File: src/rtl/ddr3_simple_ctrl_if.sv
// Request port of the simple DDR3 command initiator.
// The master side offers a request; the slave side accepts it when valid and ready.
interface ddr3_simple_ctrl_if #(
    parameter int BA_W  = 3,
    parameter int ROW_W = 13,
    parameter int COL_W = 10
);
    logic             req_valid;
    logic             req_ready;
    logic             req_we;
    logic [BA_W-1:0]  req_ba;
    logic [ROW_W-1:0] req_row;
    logic [COL_W-1:0] req_col;

    modport master (
        output req_valid, req_we, req_ba, req_row, req_col,
        input  req_ready
    );

    modport slave (
        input  req_valid, req_we, req_ba, req_row, req_col,
        output req_ready
    );
endinterface

File: src/rtl/ddr3_simple_ctrl.sv
// Minimal DDR3 command initiator: init MRS/ZQ, single open row, refresh,
// and CWL/CL-aligned data-phase strobes for an external DQ datapath.
module ddr3_simple_ctrl #(
    parameter int MEM_BA_WIDTH  = 3,
    parameter int MEM_ROW_WIDTH = 13,
    parameter int MEM_COL_WIDTH = 10,
    parameter int MEM_CL        = 6,
    parameter int MEM_CWL       = 8,
    parameter int INIT_CYCLES   = 16,
    parameter int TMRD          = 4,
    parameter int TZQ           = 16,
    parameter int TRCD          = 3,
    parameter int TRP           = 3,
    parameter int TWR           = 6,
    parameter int TRFC          = 20,
    parameter int TREFI         = 780
) (
    input  logic                     ck,
    input  logic                     reset_n,
    ddr3_simple_ctrl_if.slave        req,
    output logic                     cke,
    output logic                     cs_n,
    output logic                     ras_n,
    output logic                     cas_n,
    output logic                     we_n,
    output logic [MEM_BA_WIDTH-1:0]  ba,
    output logic [MEM_ROW_WIDTH-1:0] a,
    output logic                     wr_phase,
    output logic                     rd_phase,
    output logic                     init_done
);
    localparam logic [3:0] C_NOP = 4'b0111;
    localparam logic [3:0] C_ACT = 4'b0011;
    localparam logic [3:0] C_WR  = 4'b0100;
    localparam logic [3:0] C_RD  = 4'b0101;
    localparam logic [3:0] C_PRE = 4'b0010;
    localparam logic [3:0] C_REF = 4'b0001;
    localparam logic [3:0] C_MRS = 4'b0000;
    localparam logic [3:0] C_ZQC = 4'b0110;

    localparam int WR_BUSY = MEM_CWL + 4 + TWR;
    localparam int RD_BUSY = MEM_CL + 4;

    function automatic int max2(int x, int y);
        return (x > y) ? x : y;
    endfunction

    localparam int WMAX = max2(max2(max2(INIT_CYCLES, TMRD), max2(TZQ, TRCD)),
                               max2(max2(TRP, TRFC), max2(WR_BUSY, RD_BUSY)));
    localparam int CW  = $clog2(WMAX + 1);
    localparam int RCW = $clog2(TREFI + 1);
    localparam int WP  = MEM_CWL + 3;
    localparam int RP  = MEM_CL + 3;

    // A gap of T cycles between commands needs T-1 cycles spent in S_WAIT.
    function automatic logic [CW-1:0] wload(int t);
        return (t > 1) ? CW'(t - 1) : '0;
    endfunction

    typedef enum logic [3:0] {
        S_CKE, S_MRS, S_ZQ, S_DONE, S_IDLE, S_PRE,
        S_ACT, S_RW, S_RPRE, S_REF, S_WAIT
    } state_t;

    state_t                   state_q, state_d, ret_q, ret_d;
    logic [CW-1:0]            wait_q, wait_d;
    logic [1:0]               mr_q, mr_d;
    logic                     cke_q, cke_d;
    logic [3:0]               cmd_q, cmd_d;
    logic [MEM_BA_WIDTH-1:0]  ba_q, ba_d, obank_q, obank_d, lba_q, lba_d;
    logic [MEM_ROW_WIDTH-1:0] a_q, a_d, orow_q, orow_d, lrow_q, lrow_d;
    logic [MEM_COL_WIDTH-1:0] lcol_q, lcol_d;
    logic                     lwe_q, lwe_d;
    logic                     ready_q, ready_d, done_q, done_d;
    logic                     open_q, open_d, rpend_q, rpend_d;
    logic [RCW-1:0]           rcnt_q, rcnt_d;
    logic [WP-1:0]            wp_q, wp_d;
    logic [RP-1:0]            rp_q, rp_d;
    logic                     wrph_q, wrph_d, rdph_q, rdph_d;

    always_comb begin
        state_d = state_q;
        ret_d   = ret_q;
        wait_d  = wait_q;
        mr_d    = mr_q;
        cke_d   = cke_q;
        cmd_d   = C_NOP;
        ba_d    = ba_q;
        a_d     = a_q;
        obank_d = obank_q;
        orow_d  = orow_q;
        lba_d   = lba_q;
        lrow_d  = lrow_q;
        lcol_d  = lcol_q;
        lwe_d   = lwe_q;
        done_d  = done_q;
        open_d  = open_q;
        rpend_d = rpend_q;
        rcnt_d  = rcnt_q;
        unique case (state_q)
            S_CKE: begin
                if (int'(wait_q) + 1 >= INIT_CYCLES) begin
                    cke_d   = 1'b1;
                    wait_d  = '0;
                    mr_d    = 2'd0;
                    state_d = S_MRS;
                end else begin
                    wait_d = wait_q + 1'b1;
                end
            end
            S_MRS: begin
                cmd_d = C_MRS;
                a_d   = '0;
                unique case (mr_q)
                    2'd0: begin
                        ba_d     = MEM_BA_WIDTH'(2);
                        a_d[5:3] = 3'(MEM_CWL - 5);
                    end
                    2'd1: ba_d = MEM_BA_WIDTH'(3);
                    2'd2: ba_d = MEM_BA_WIDTH'(1);
                    2'd3: begin
                        ba_d     = '0;
                        a_d[1:0] = 2'b01;
                        a_d[6:4] = 3'(MEM_CL - 4);
                        a_d[8]   = 1'b1;
                    end
                endcase
                mr_d    = mr_q + 1'b1;
                wait_d  = wload(TMRD);
                ret_d   = (mr_q == 2'd3) ? S_ZQ : S_MRS;
                state_d = S_WAIT;
            end
            S_ZQ: begin
                cmd_d   = C_ZQC;
                ba_d    = '0;
                a_d     = '0;
                a_d[10] = 1'b1;
                wait_d  = wload(TZQ);
                ret_d   = S_DONE;
                state_d = S_WAIT;
            end
            S_DONE: begin
                done_d  = 1'b1;
                state_d = S_IDLE;
            end
            S_IDLE: begin
                if (rpend_q) begin
                    state_d = open_q ? S_RPRE : S_REF;
                end else if (req.req_valid && ready_q) begin
                    lwe_d  = req.req_we;
                    lba_d  = req.req_ba;
                    lrow_d = req.req_row;
                    lcol_d = req.req_col;
                    if (open_q && req.req_ba == obank_q && req.req_row == orow_q)
                        state_d = S_RW;
                    else if (open_q)
                        state_d = S_PRE;
                    else
                        state_d = S_ACT;
                end
            end
            S_PRE: begin
                cmd_d   = C_PRE;
                ba_d    = obank_q;
                a_d     = '0;
                open_d  = 1'b0;
                wait_d  = wload(TRP);
                ret_d   = S_ACT;
                state_d = S_WAIT;
            end
            S_ACT: begin
                cmd_d   = C_ACT;
                ba_d    = lba_q;
                a_d     = lrow_q;
                obank_d = lba_q;
                orow_d  = lrow_q;
                open_d  = 1'b1;
                wait_d  = wload(TRCD);
                ret_d   = S_RW;
                state_d = S_WAIT;
            end
            S_RW: begin
                cmd_d                   = lwe_q ? C_WR : C_RD;
                ba_d                    = lba_q;
                a_d                     = '0;
                a_d[MEM_COL_WIDTH-1:0]  = lcol_q;
                a_d[10]                 = 1'b0;
                a_d[12]                 = 1'b1;
                wait_d  = lwe_q ? wload(WR_BUSY) : wload(RD_BUSY);
                ret_d   = S_IDLE;
                state_d = S_WAIT;
            end
            S_RPRE: begin
                cmd_d   = C_PRE;
                ba_d    = '0;
                a_d     = '0;
                a_d[10] = 1'b1;
                open_d  = 1'b0;
                wait_d  = wload(TRP);
                ret_d   = S_REF;
                state_d = S_WAIT;
            end
            S_REF: begin
                cmd_d   = C_REF;
                open_d  = 1'b0;
                rpend_d = 1'b0;
                wait_d  = wload(TRFC);
                ret_d   = S_IDLE;
                state_d = S_WAIT;
            end
            S_WAIT: begin
                if (wait_q <= CW'(1)) state_d = ret_q;
                else wait_d = wait_q - 1'b1;
            end
            default: state_d = S_CKE;
        endcase
        // A fresh expiry wins over the clear done when REF issues.
        if (done_q) begin
            if (rcnt_q == RCW'(TREFI - 1)) begin
                rcnt_d  = '0;
                rpend_d = 1'b1;
            end else begin
                rcnt_d = rcnt_q + 1'b1;
            end
        end
        ready_d = (state_d == S_IDLE) && done_d && !rpend_d;
        wp_d    = {wp_q[WP-2:0], cmd_d == C_WR};
        rp_d    = {rp_q[RP-2:0], cmd_d == C_RD};
        wrph_d  = |wp_q[WP-1:WP-4];
        rdph_d  = |rp_q[RP-1:RP-4];
    end

    always_ff @(posedge ck or negedge reset_n) begin
        if (!reset_n) begin
            state_q <= S_CKE;
            ret_q   <= S_CKE;
            wait_q  <= '0;
            mr_q    <= 2'd0;
            cke_q   <= 1'b0;
            cmd_q   <= C_NOP;
            ba_q    <= '0;
            a_q     <= '0;
            obank_q <= '0;
            orow_q  <= '0;
            lba_q   <= '0;
            lrow_q  <= '0;
            lcol_q  <= '0;
            lwe_q   <= 1'b0;
            ready_q <= 1'b0;
            done_q  <= 1'b0;
            open_q  <= 1'b0;
            rpend_q <= 1'b0;
            rcnt_q  <= '0;
            wp_q    <= '0;
            rp_q    <= '0;
            wrph_q  <= 1'b0;
            rdph_q  <= 1'b0;
        end else begin
            state_q <= state_d;
            ret_q   <= ret_d;
            wait_q  <= wait_d;
            mr_q    <= mr_d;
            cke_q   <= cke_d;
            cmd_q   <= cmd_d;
            ba_q    <= ba_d;
            a_q     <= a_d;
            obank_q <= obank_d;
            orow_q  <= orow_d;
            lba_q   <= lba_d;
            lrow_q  <= lrow_d;
            lcol_q  <= lcol_d;
            lwe_q   <= lwe_d;
            ready_q <= ready_d;
            done_q  <= done_d;
            open_q  <= open_d;
            rpend_q <= rpend_d;
            rcnt_q  <= rcnt_d;
            wp_q    <= wp_d;
            rp_q    <= rp_d;
            wrph_q  <= wrph_d;
            rdph_q  <= rdph_d;
        end
    end

    assign {cs_n, ras_n, cas_n, we_n} = cmd_q;
    assign cke           = cke_q;
    assign ba            = ba_q;
    assign a             = a_q;
    assign req.req_ready = ready_q;
    assign wr_phase      = wrph_q;
    assign rd_phase      = rdph_q;
    assign init_done     = done_q;
endmodule

File: src/flat_wrapper.sv
// flat-port wrapper written by rule: the top's interface ports become plain ports
module ddr3_simple_ctrl_flat 
#(
    parameter int MEM_BA_WIDTH  = 3,
    parameter int MEM_ROW_WIDTH = 13,
    parameter int MEM_COL_WIDTH = 10,
    parameter int MEM_CL        = 6,
    parameter int MEM_CWL       = 8,
    parameter int INIT_CYCLES   = 16,
    parameter int TMRD          = 4,
    parameter int TZQ           = 16,
    parameter int TRCD          = 3,
    parameter int TRP           = 3,
    parameter int TWR           = 6,
    parameter int TRFC          = 20,
    parameter int TREFI         = 780
)
  (ck, reset_n, cke, cs_n, ras_n, cas_n, we_n, ba, a, wr_phase, rd_phase, init_done, req_req_valid, req_req_we, req_req_ba, req_req_row, req_req_col, req_req_ready);
  ddr3_simple_ctrl_if #(.BA_W(3), .ROW_W(13), .COL_W(10)) req_i ();
  input  logic ck;
  input  logic reset_n;
  output logic cke;
  output logic cs_n;
  output logic ras_n;
  output logic cas_n;
  output logic we_n;
  output logic [MEM_BA_WIDTH-1:0] ba;
  output logic [MEM_ROW_WIDTH-1:0] a;
  output logic wr_phase;
  output logic rd_phase;
  output logic init_done;
  input wire logic [$bits(req_i.req_valid)-1:0] req_req_valid;
  input wire logic [$bits(req_i.req_we)-1:0] req_req_we;
  input wire logic [$bits(req_i.req_ba)-1:0] req_req_ba;
  input wire logic [$bits(req_i.req_row)-1:0] req_req_row;
  input wire logic [$bits(req_i.req_col)-1:0] req_req_col;
  output wire logic [$bits(req_i.req_ready)-1:0] req_req_ready;
  assign req_i.req_valid = req_req_valid;
  assign req_i.req_we = req_req_we;
  assign req_i.req_ba = req_req_ba;
  assign req_i.req_row = req_req_row;
  assign req_i.req_col = req_req_col;
  assign req_req_ready = req_i.req_ready;
  ddr3_simple_ctrl #(.MEM_BA_WIDTH(MEM_BA_WIDTH), .MEM_ROW_WIDTH(MEM_ROW_WIDTH), .MEM_COL_WIDTH(MEM_COL_WIDTH), .MEM_CL(MEM_CL), .MEM_CWL(MEM_CWL), .INIT_CYCLES(INIT_CYCLES), .TMRD(TMRD), .TZQ(TZQ), .TRCD(TRCD), .TRP(TRP), .TWR(TWR), .TRFC(TRFC), .TREFI(TREFI)) u_core (.ck(ck), .reset_n(reset_n), .req(req_i), .cke(cke), .cs_n(cs_n), .ras_n(ras_n), .cas_n(cas_n), .we_n(we_n), .ba(ba), .a(a), .wr_phase(wr_phase), .rd_phase(rd_phase), .init_done(init_done));
endmodule
File: config.mk
export PLATFORM = ihp-sg13g2
export DESIGN_NAME = ddr3_simple_ctrl_flat
export DESIGN_NICKNAME = d
export VERILOG_FILES = /design/src/rtl/ddr3_simple_ctrl_if.sv /design/src/rtl/ddr3_simple_ctrl.sv /design/src/flat_wrapper.sv
export SDC_FILE = /design/constraint.sdc
export NUM_CORES = 1
export LEC_CHECK = 0
export ABC_AREA = 1
export BUFFER_PORTS_ARGS = -buffer_cell sg13g2_buf_2
export CORE_MARGIN = 20
export CORE_UTILIZATION = 55
export CTS_CLUSTER_SIZE = 8
export DETAILED_ROUTE_END_ITERATION = 10
export PLACE_DENSITY = 0.8
export SLEW_MARGIN = 20
export SYNTH_ARGS = -nofsm -noshare
export SYNTH_HDL_FRONTEND = slang
export SYNTH_SLANG_ARGS = --single-unit
File: constraint.sdc
create_clock -name ck -period 1.2 [get_ports ck]
set_input_delay 0.12 -clock ck [delete_from_list [all_inputs] [get_ports ck]]
set_output_delay 0.12 -clock ck [all_outputs]
set_load 0.03 [all_outputs]
==> results of run 1 <==
logic make-up (layout without fill, tap and decap cells):
family | count (synthesis) | after routing | synth area share, %
AO/OA/AOI/OAI | 63 | 63 | 7.03
XOR/XNOR | 20 | 20 | 3.23
buffers and inverters | 73 | 265 | 5.10
flip-flops | 114 | 114 | 62.1
multiplexers | 22 | 22 | 4.44
other | 1 | 1 | 0.0806
AND/OR/NAND/NOR | 203 | 203 | 18.1
where the power goes:
group	total, mW	internal (mW)	switching [mW]
clock network	3.22	2.01	1.21
registers	6.38	6.05	0.329
logic	2.31	0.929	1.38
total	11.9	8.99	2.92
state kept, by name, summed over array words and instances, names as in the netlist, 2 cells and up:
| name | flops |
|---|---|
| u_core.a | 13 |
| u_core.ba | 3 |
| u_core.cmd_q | 3 |
| u_core.lba_q | 3 |
| u_core.lcol_q | 10 |
| u_core.lrow_q | 13 |
| u_core.mr_q | 2 |
| u_core.obank_q | 3 |
| u_core.orow_q | 13 |
| u_core.rcnt_q | 10 |
| u_core.ret_q | 4 |
| u_core.rp_q | 9 |
| u_core.state_q | 4 |
| u_core.wait_q | 5 |
| u_core.wp_q | 11 |
per-layer routing:
| layer | vias up | global-route usage [%] | share of wire [%] | wire length [um] |
|---|---|---|---|---|
| Metal1 | 2070 | - | - | - |
| Metal2 | 1920 | 23.0 | 54 | 9630 |
| Metal3 | 177 | 12.6 | 41 | 7300 |
| Metal4 | 8 | 0.388 | 5.8 | 1040 |
| Metal5 | - | 0 | 0.11 | 19 |
through the flow:
stage                     instances  total power [mW]  hold WS, ns  TNS [ns]
after detailed placement        589              8.45        0.184         0
after global placement          589              8.35        0.184         0
after floorplan                 496              7.75        0.184         0
after global routing            688              12.4        0.105   -0.0778
after CTS                       683              11.8       0.0997         0
final                           688              11.9       0.0989  -0.00187
layout make-up:
type	instances	area, um2
clock buffers	49	856
flip-flops and latches	114	5590
multi-input cells	308	3000
tie cells	1	7.26
inverters	63	363
fillers	664	4560
clock inverters	14	76.2
repair buffers	139	1480
path summary, 6_finish.rpt:
kind                                              to  depth (start not counted)
worst max register to register  u_core.req.req_ready                         10
max in group asynchronous           u_core.wait_q[4]                          4
worst max-delay path            u_core.req.req_ready                         10
min in group asynchronous           u_core.lcol_q[4]                          2
worst min register to register        u_core.rp_q[3]                          0
worst min-delay path                u_core.lrow_q[8]                          5
critical path: stages, from the launching register on:
cell and delay, ns:
dfrbpq_1 0.22, nor2_1 0.08, nand2_1 0.17, inv_1 0.07, nand2_1 0.06, nor2_1 0.12
nor2_1 0.09, nor2_1 0.07, nand2_1 0.07, nor2_2 0.06, nor2b_1 0.09
timing repair:
| action | CTS | global route |
|---|---|---|
| gates resized for setup | 4 | 18 |
| endpoints found under the hold margin | 28 | 0 |
| gates cloned | 0 | 0 |
| pin swaps | 3 | 6 |
| setup buffers | 3 | 5 |
| hold buffers | 28 | 0 |
| setup endpoints to repair | 9 | 50 |
placed cells by master, fill, tap and decap left out, drive strengths merged:
master,instances
dlygate4sd3,28
xnor2,6
nor2,59
dfrbpq,114
or4,2
xor2,14
mux2,22
nand2,98
a221oi,6
inv,77
nand4,2
nor3,10
nor4,2
tielo,1
a21oi,22
nand2b,4
buf,160
nand3b,1
a22oi,7
o21ai,25
nand3,14
nor2b,11
a21o,3
==> results.md, run 1 <==
* Sink Count at 114
* Failing checks: max-fanout violations, negative setup slack
* Syn_nets at 526
* Syn Inst Count at around 500
* Fin crit share at 100%
* Max-fanout violation count at 1
* Core area at about 16000 um2
* GRT overflow at 0
* Endpoints failing hold at 0
* Slew HR at 90.7%
* Initial Utilization at 56.5%
* CTS Buffer Depth at 3
* Crit path from: u_core.wait_q[2]
* First drt pass iteration count at 4
* Largest net degree at the start of global routing at 17
* Share of post-route cells with drive strength above 1 at 22.7%
* Detailed Route WL at 18000 um
* Tapcell Cnt at 0
* Post-synthesis register bit count at 114
* Worst hold path startpoint: req_req_valid
* Routed len/inst at ~26 um
* Reg clk slew, reported paths at 0.04 ns
* Initial antenna violation count at 0
* TritonCTS Buffers at 49
* H-Tree Depth at 5
* Slew Viols, Final at 0
* Total GRT Usage at 8.67%
* Die width at 168 um
* HPWL after DPL at 12200 um
* F_max at 832 MHz
* Post-route ant nets at 0
* Die Ht at between 150 and 200 um
* Post-Syn Area per Cell at approximately 18 um2
* Placed cell areas at between 9000 and 10000 um2
* Post-Syn Area at 9000 um2
* Worst setup SP type: flop
* # diodes at 0
* Clock root buffer: buf_4
* Maximum VDD drop at between 10000 and 15000 uV
* TritonCTS clock tree: done
* Setup slack, reg-to-reg at -0.002 ns
* Worst r2r src: u_core.wait_q[2]
* Tmin final at 1.20 ns
* Drc violations at 0
* Top post-synthesis cells by area: dfrbpq_1 (62%), nand2_1 (7.6%), mux2_1 (4.4%), nor2_1 (4.2%), inv_1 (3.6%)
* P&R area growth vs syn at 26.4%
* Vias at between 4000 and 5000
* Top cell type by total area after synthesis: dfrbpq_1
* Number of global-route vias before repair at 4278
* Final instance area at about 11000 um2
* First-pass GRT wire length at 27900 um
* I/O pins at 55
* YS warnings at 1
* Worst-path maximum fanout at 5
* Critical path class: reg -> reg
* Final Skew at 0.0109 ns
* Register area share after synthesis at 62.1%
* Final worst slack at -0.00187 ns
* Via density at 6.07
* Initial DRC count at 170
* Max Cap Viol at 0
* CP required at 1.50 ns
* Commonest cells in the netlist: dfrbpq_1 (114), nand2_1 (94), inv_1 (59), nor2_1 (52), o21ai_1 (25)
* Post-layout nets at roughly 710
* # setup viols final at 1
* Row cnt at 33
* Slew @ Worst Pin at 0.234 ns
* Status: finished, violations left
* Critical Path Sink Type: flop
* Leak at 375 nW
* GPL Wtd Cong at 0.475
* Clock latency on the worst-skew pair at 0.43 ns
* Post-synth cell types at 31
* DP Worst Slack at 0.0181 ns
* Input/output buffers at 53
* Top FF cell, synth: dfrbpq_1
* Yosys top cell area share at ~62%
* Die area at roughly 28000 um2
* Pwr/cell area at 1050 nW/um2
* Core Util, Final at 71.4%
* Most common cell in the netlist: dfrbpq_1
* Arrival @ worst endpoint at 1.50 ns
* Worst Hold Class: in -> reg
Power figures use the tool's default switching activity.
==> run 2, diff against run 1 <==
- ABC_AREA: 1 -> not set
- CAP_MARGIN: not set -> 30
==> run 2 against run 1 <==
Against the previous run: the run ends with max-fanout violations unresolved; clock power is essentially flat; synthesized cell count shrank 6.9%; wire length grew 6.5%; register-to-register slack gained 0.04 ns; clock skew shrank 0.00052 ns; critical path depth shrank 4; maximum frequency grew 3.2%; clock-buffer cell count is the same; hold slack lost 0.065 ns; critical path type unchanged; critical endpoint unchanged; largest power group unchanged.
==> results.md, run 2 <==
* Status: finished, violations left
* Failing checks: max-fanout violations
* Pwr/cell area at 1010 nW/um2
* Slew Viols, Final at 0
* RSZ-0062 raised after global routing: true
* Largest family of logic cells by synthesized area: simple AND/OR/NAND/NOR gates
* Syn Inst Count at 462
* Worst Hold Class: in -> async
* Clock latency on the worst-skew pair at 0.43 ns
* HPWL after DPL at between 10000 and 15000 um
* Arrival @ worst endpoint at 1.47 ns
* Pwr Total at 12.0 mW
* Slew @ Worst Pin at 0.275 ns
* First-pass GRT wire length at 29200 um
* Most common cell in the netlist: dfrbpq_1
* Crit path cell chain: xor2_1 > nor4_2 > nand4_1 > buf_2 > o21ai_1 > nor4_2
* Share of post-route cells with drive strength above 1 at approximately a quarter
* Placed cell areas at 10300 um2
* Post-layout nets at between 600 and 700
* Top cell type by total area after synthesis: dfrbpq_1
* Most common cell after layout, fill and taps aside: dfrbpq_1
* Yosys top cell area share at about three fifths
* Number of global-route vias before repair at 4356
* Critical Path Sink Type: flop
* Maximum VDD drop at 11700 uV
* P&R area growth vs syn at 25.9%
* Largest net degree at the start of global routing at 17
* Max Cap Viol at 0
* Top FF cell, synth: dfrbpq_1
* Die width at 171 um
* Tapcell Cnt at 0
* Core area at 16300 um2
* H-Tree Depth at 5
* Post-synthesis register bit count at ~110
* Leak at around 380 nW
* Crit path buf inv count at 1
* Post-Syn Area per Cell at approximately 20 um2
* Critical-path top delay cell: dfrbpq_1
* F_max at 858 MHz
* Crit-path leading delay family: simple AND/OR/NAND/NOR gates
* CP required at 1.51 ns
* I/O pins at 55
* Sink Count at roughly 110
* Drc violations at 0
* Fin crit share at 97.1%
* Register area share after synthesis at 59.1%
* First drt pass iteration count at 5
* Final Skew at between 0.01 and 0.015 ns
* Post-Syn Area at 9450 um2
* Input/output buffers at 53
* CTS Buffer Depth at 3
* Largest stage delay, worst path at about 0.20 ns
* Routed len/inst at a little under 30 um
* TritonCTS clock tree: done
* Die Ht at between 150 and 200 um
* Mux cell area share after synthesis at under 10%
* YS warnings at 1
* Max-fanout violation count at 1
* Slew HR at just under 90%
* Compound-cell area share of the yosys netlist at 10.2%
* Worst setup SP type: flop
* Row cnt at 33
* Post-synth cell types at 38
* Commonest cells in the netlist: dfrbpq_1 (114), mux2_1 (44), o21ai_1 (43), a21oi_1 (26)
* Reg clk slew, reported paths at 0.04 ns
* FILL cells at 635
* Post-route ant nets at 0
* GPL Wtd Cong at 0.522
* Top post-synthesis cells by area: dfrbpq_1 (59%), mux2_1 (8.4%), o21ai_1 (4.1%), xor2_1 (2.9%), a21oi_1 (2.5%)
* # setup viols final at 0
* Most frequent cells in the layout: dfrbpq_1 (109), buf_2 (69), buf_1 (57), mux2_1 (44), o21ai_1 (43)
* Clock root buffer: buf_4
* # diodes at 0
* Worst-path maximum fanout at 2
* Die area at 29300 um2
* Simple-gate share of the synthesized area at 12.8%
* Endpoints failing hold at 0
* Final instance area at ~12000 um2
* Via density at 6.46
* Critical path class: reg -> reg
* Initial antenna violation count at 0
* Syn_nets at about 490
* Tmin final at 1.17 ns
* GRT overflow at 0
* TritonCTS Buffers at between 40 and 50
* Initial Utilization at 58.1%
* XOR/XNOR Fraction of Synth Area at ~4.0%
* Total GRT Usage at 8.86%
* Initial DRC count at 267
* Vias at 4294
* Most used cell, CP: nor4_2
* Detailed Route WL at 19200 um
* Setup slack, reg-to-reg at 0.03 ns
run 2: changes by cell type after synthesis, sizes merged, moves of 18 or more:
cell | previous run | this run
nand2 | 98 | 21
buf | 10 | 31
nor2 | 59 | 17
o21ai | 25 | 43
inv | 63 | 22
mux2 | 22 | 44
run 2: worst reg2reg max path: stages, from the launching register on:
cell	delay [ns]
dfrbpq_1	0.20
xor2_1	0.13
nor4_2	0.19
nand4_1	0.17
buf_2	0.12
o21ai_1	0.17
nor4_2	0.07
run 2: final timing paths:
path | startpoint | end | cells past startpoint
setup / recovery | u_core.obank_q[1] | u_core.req.req_ready | 6
hold / removal | reset_n | u_core.mr_q[0] | 2
setup reg to reg | u_core.obank_q[1] | u_core.req.req_ready | 6
hold reg to reg | u_core.rp_q[2] | u_core.rp_q[3] | 0
max in group asynchronous | reset_n | u_core.lcol_q[5] | 3
min in group ck | req_req_valid | u_core.state_q[0] | 4
run 2: final cells by class:
| class | count | area (um2) | area share (%) |
|---|---|---|---|
| Tie cell | 1 | 7.26 | 0.0610 |
| Timing Repair Buffer | 171 | 1830 | 15.4 |
| Inverter | 22 | 122 | 1.02 |
| Multi-Input combinational cell | 294 | 3420 | 28.7 |
| Clock buffer | 49 | 856 | 7.19 |
| Sequential cell | 114 | 5590 | 47.0 |
| Clock inverter | 14 | 76.2 | 0.640 |
run 2: what timing repair did:
| action | in CTS | in global routing |
|---|---|---|
| gates resized for setup | 3 | 23 |
| hold buffers | 27 | 0 |
| hold endpoints to repair | 27 | 0 |
| setup endpoints to repair | 1 | 37 |
| pin swaps | 4 | 12 |
| setup buffers | 5 | 10 |
run 2: logic make-up after synthesis:
logic type,Yosys count
flip-flops,114
buffers and inverters,53
AND/OR/NAND/NOR,127
XOR/XNOR,26
AO/OA/AOI/OAI,97
other,1
multiplexers,44
run 2: report_power, final:
group	switching, mW	total, mW	internal (mW)
Combinational	1.48	2.70	1.22
Clock	1.19	3.21	2.01
Sequential	0.294	6.12	5.82
run 2: through the flow:
step / worst slack, ns / instances / hold slack, ns / utilization (%) / TNS [ns]
final: 0.0350 / 665 / 0.0336 / 73.1 / 0
after global routing: -0.0193 / 665 / 0.00541 / 73.1 / -0.0501
after CTS: 0.00259 / 656 / 0.0231 / 71.9 / 0
after detailed placement: -0.0439 / 561 / 0.184 / 63.1 / -0.0467
after global placement: 0.000740 / 561 / 0.184 / 63.1 / 0
after floorplan: 0.0305 / 462 / 0.184 / - / 0
run 2: metal layers:
metal | track usage (%) | vias to the layer above | wire [um]
Metal1 | - | 2100 | -
Metal2 | 23.3 | 1970 | 10000
Metal3 | 13.1 | 220 | 7930
Metal4 | 0.298 | 4 | 1200
Metal5 | 0 | - | 29
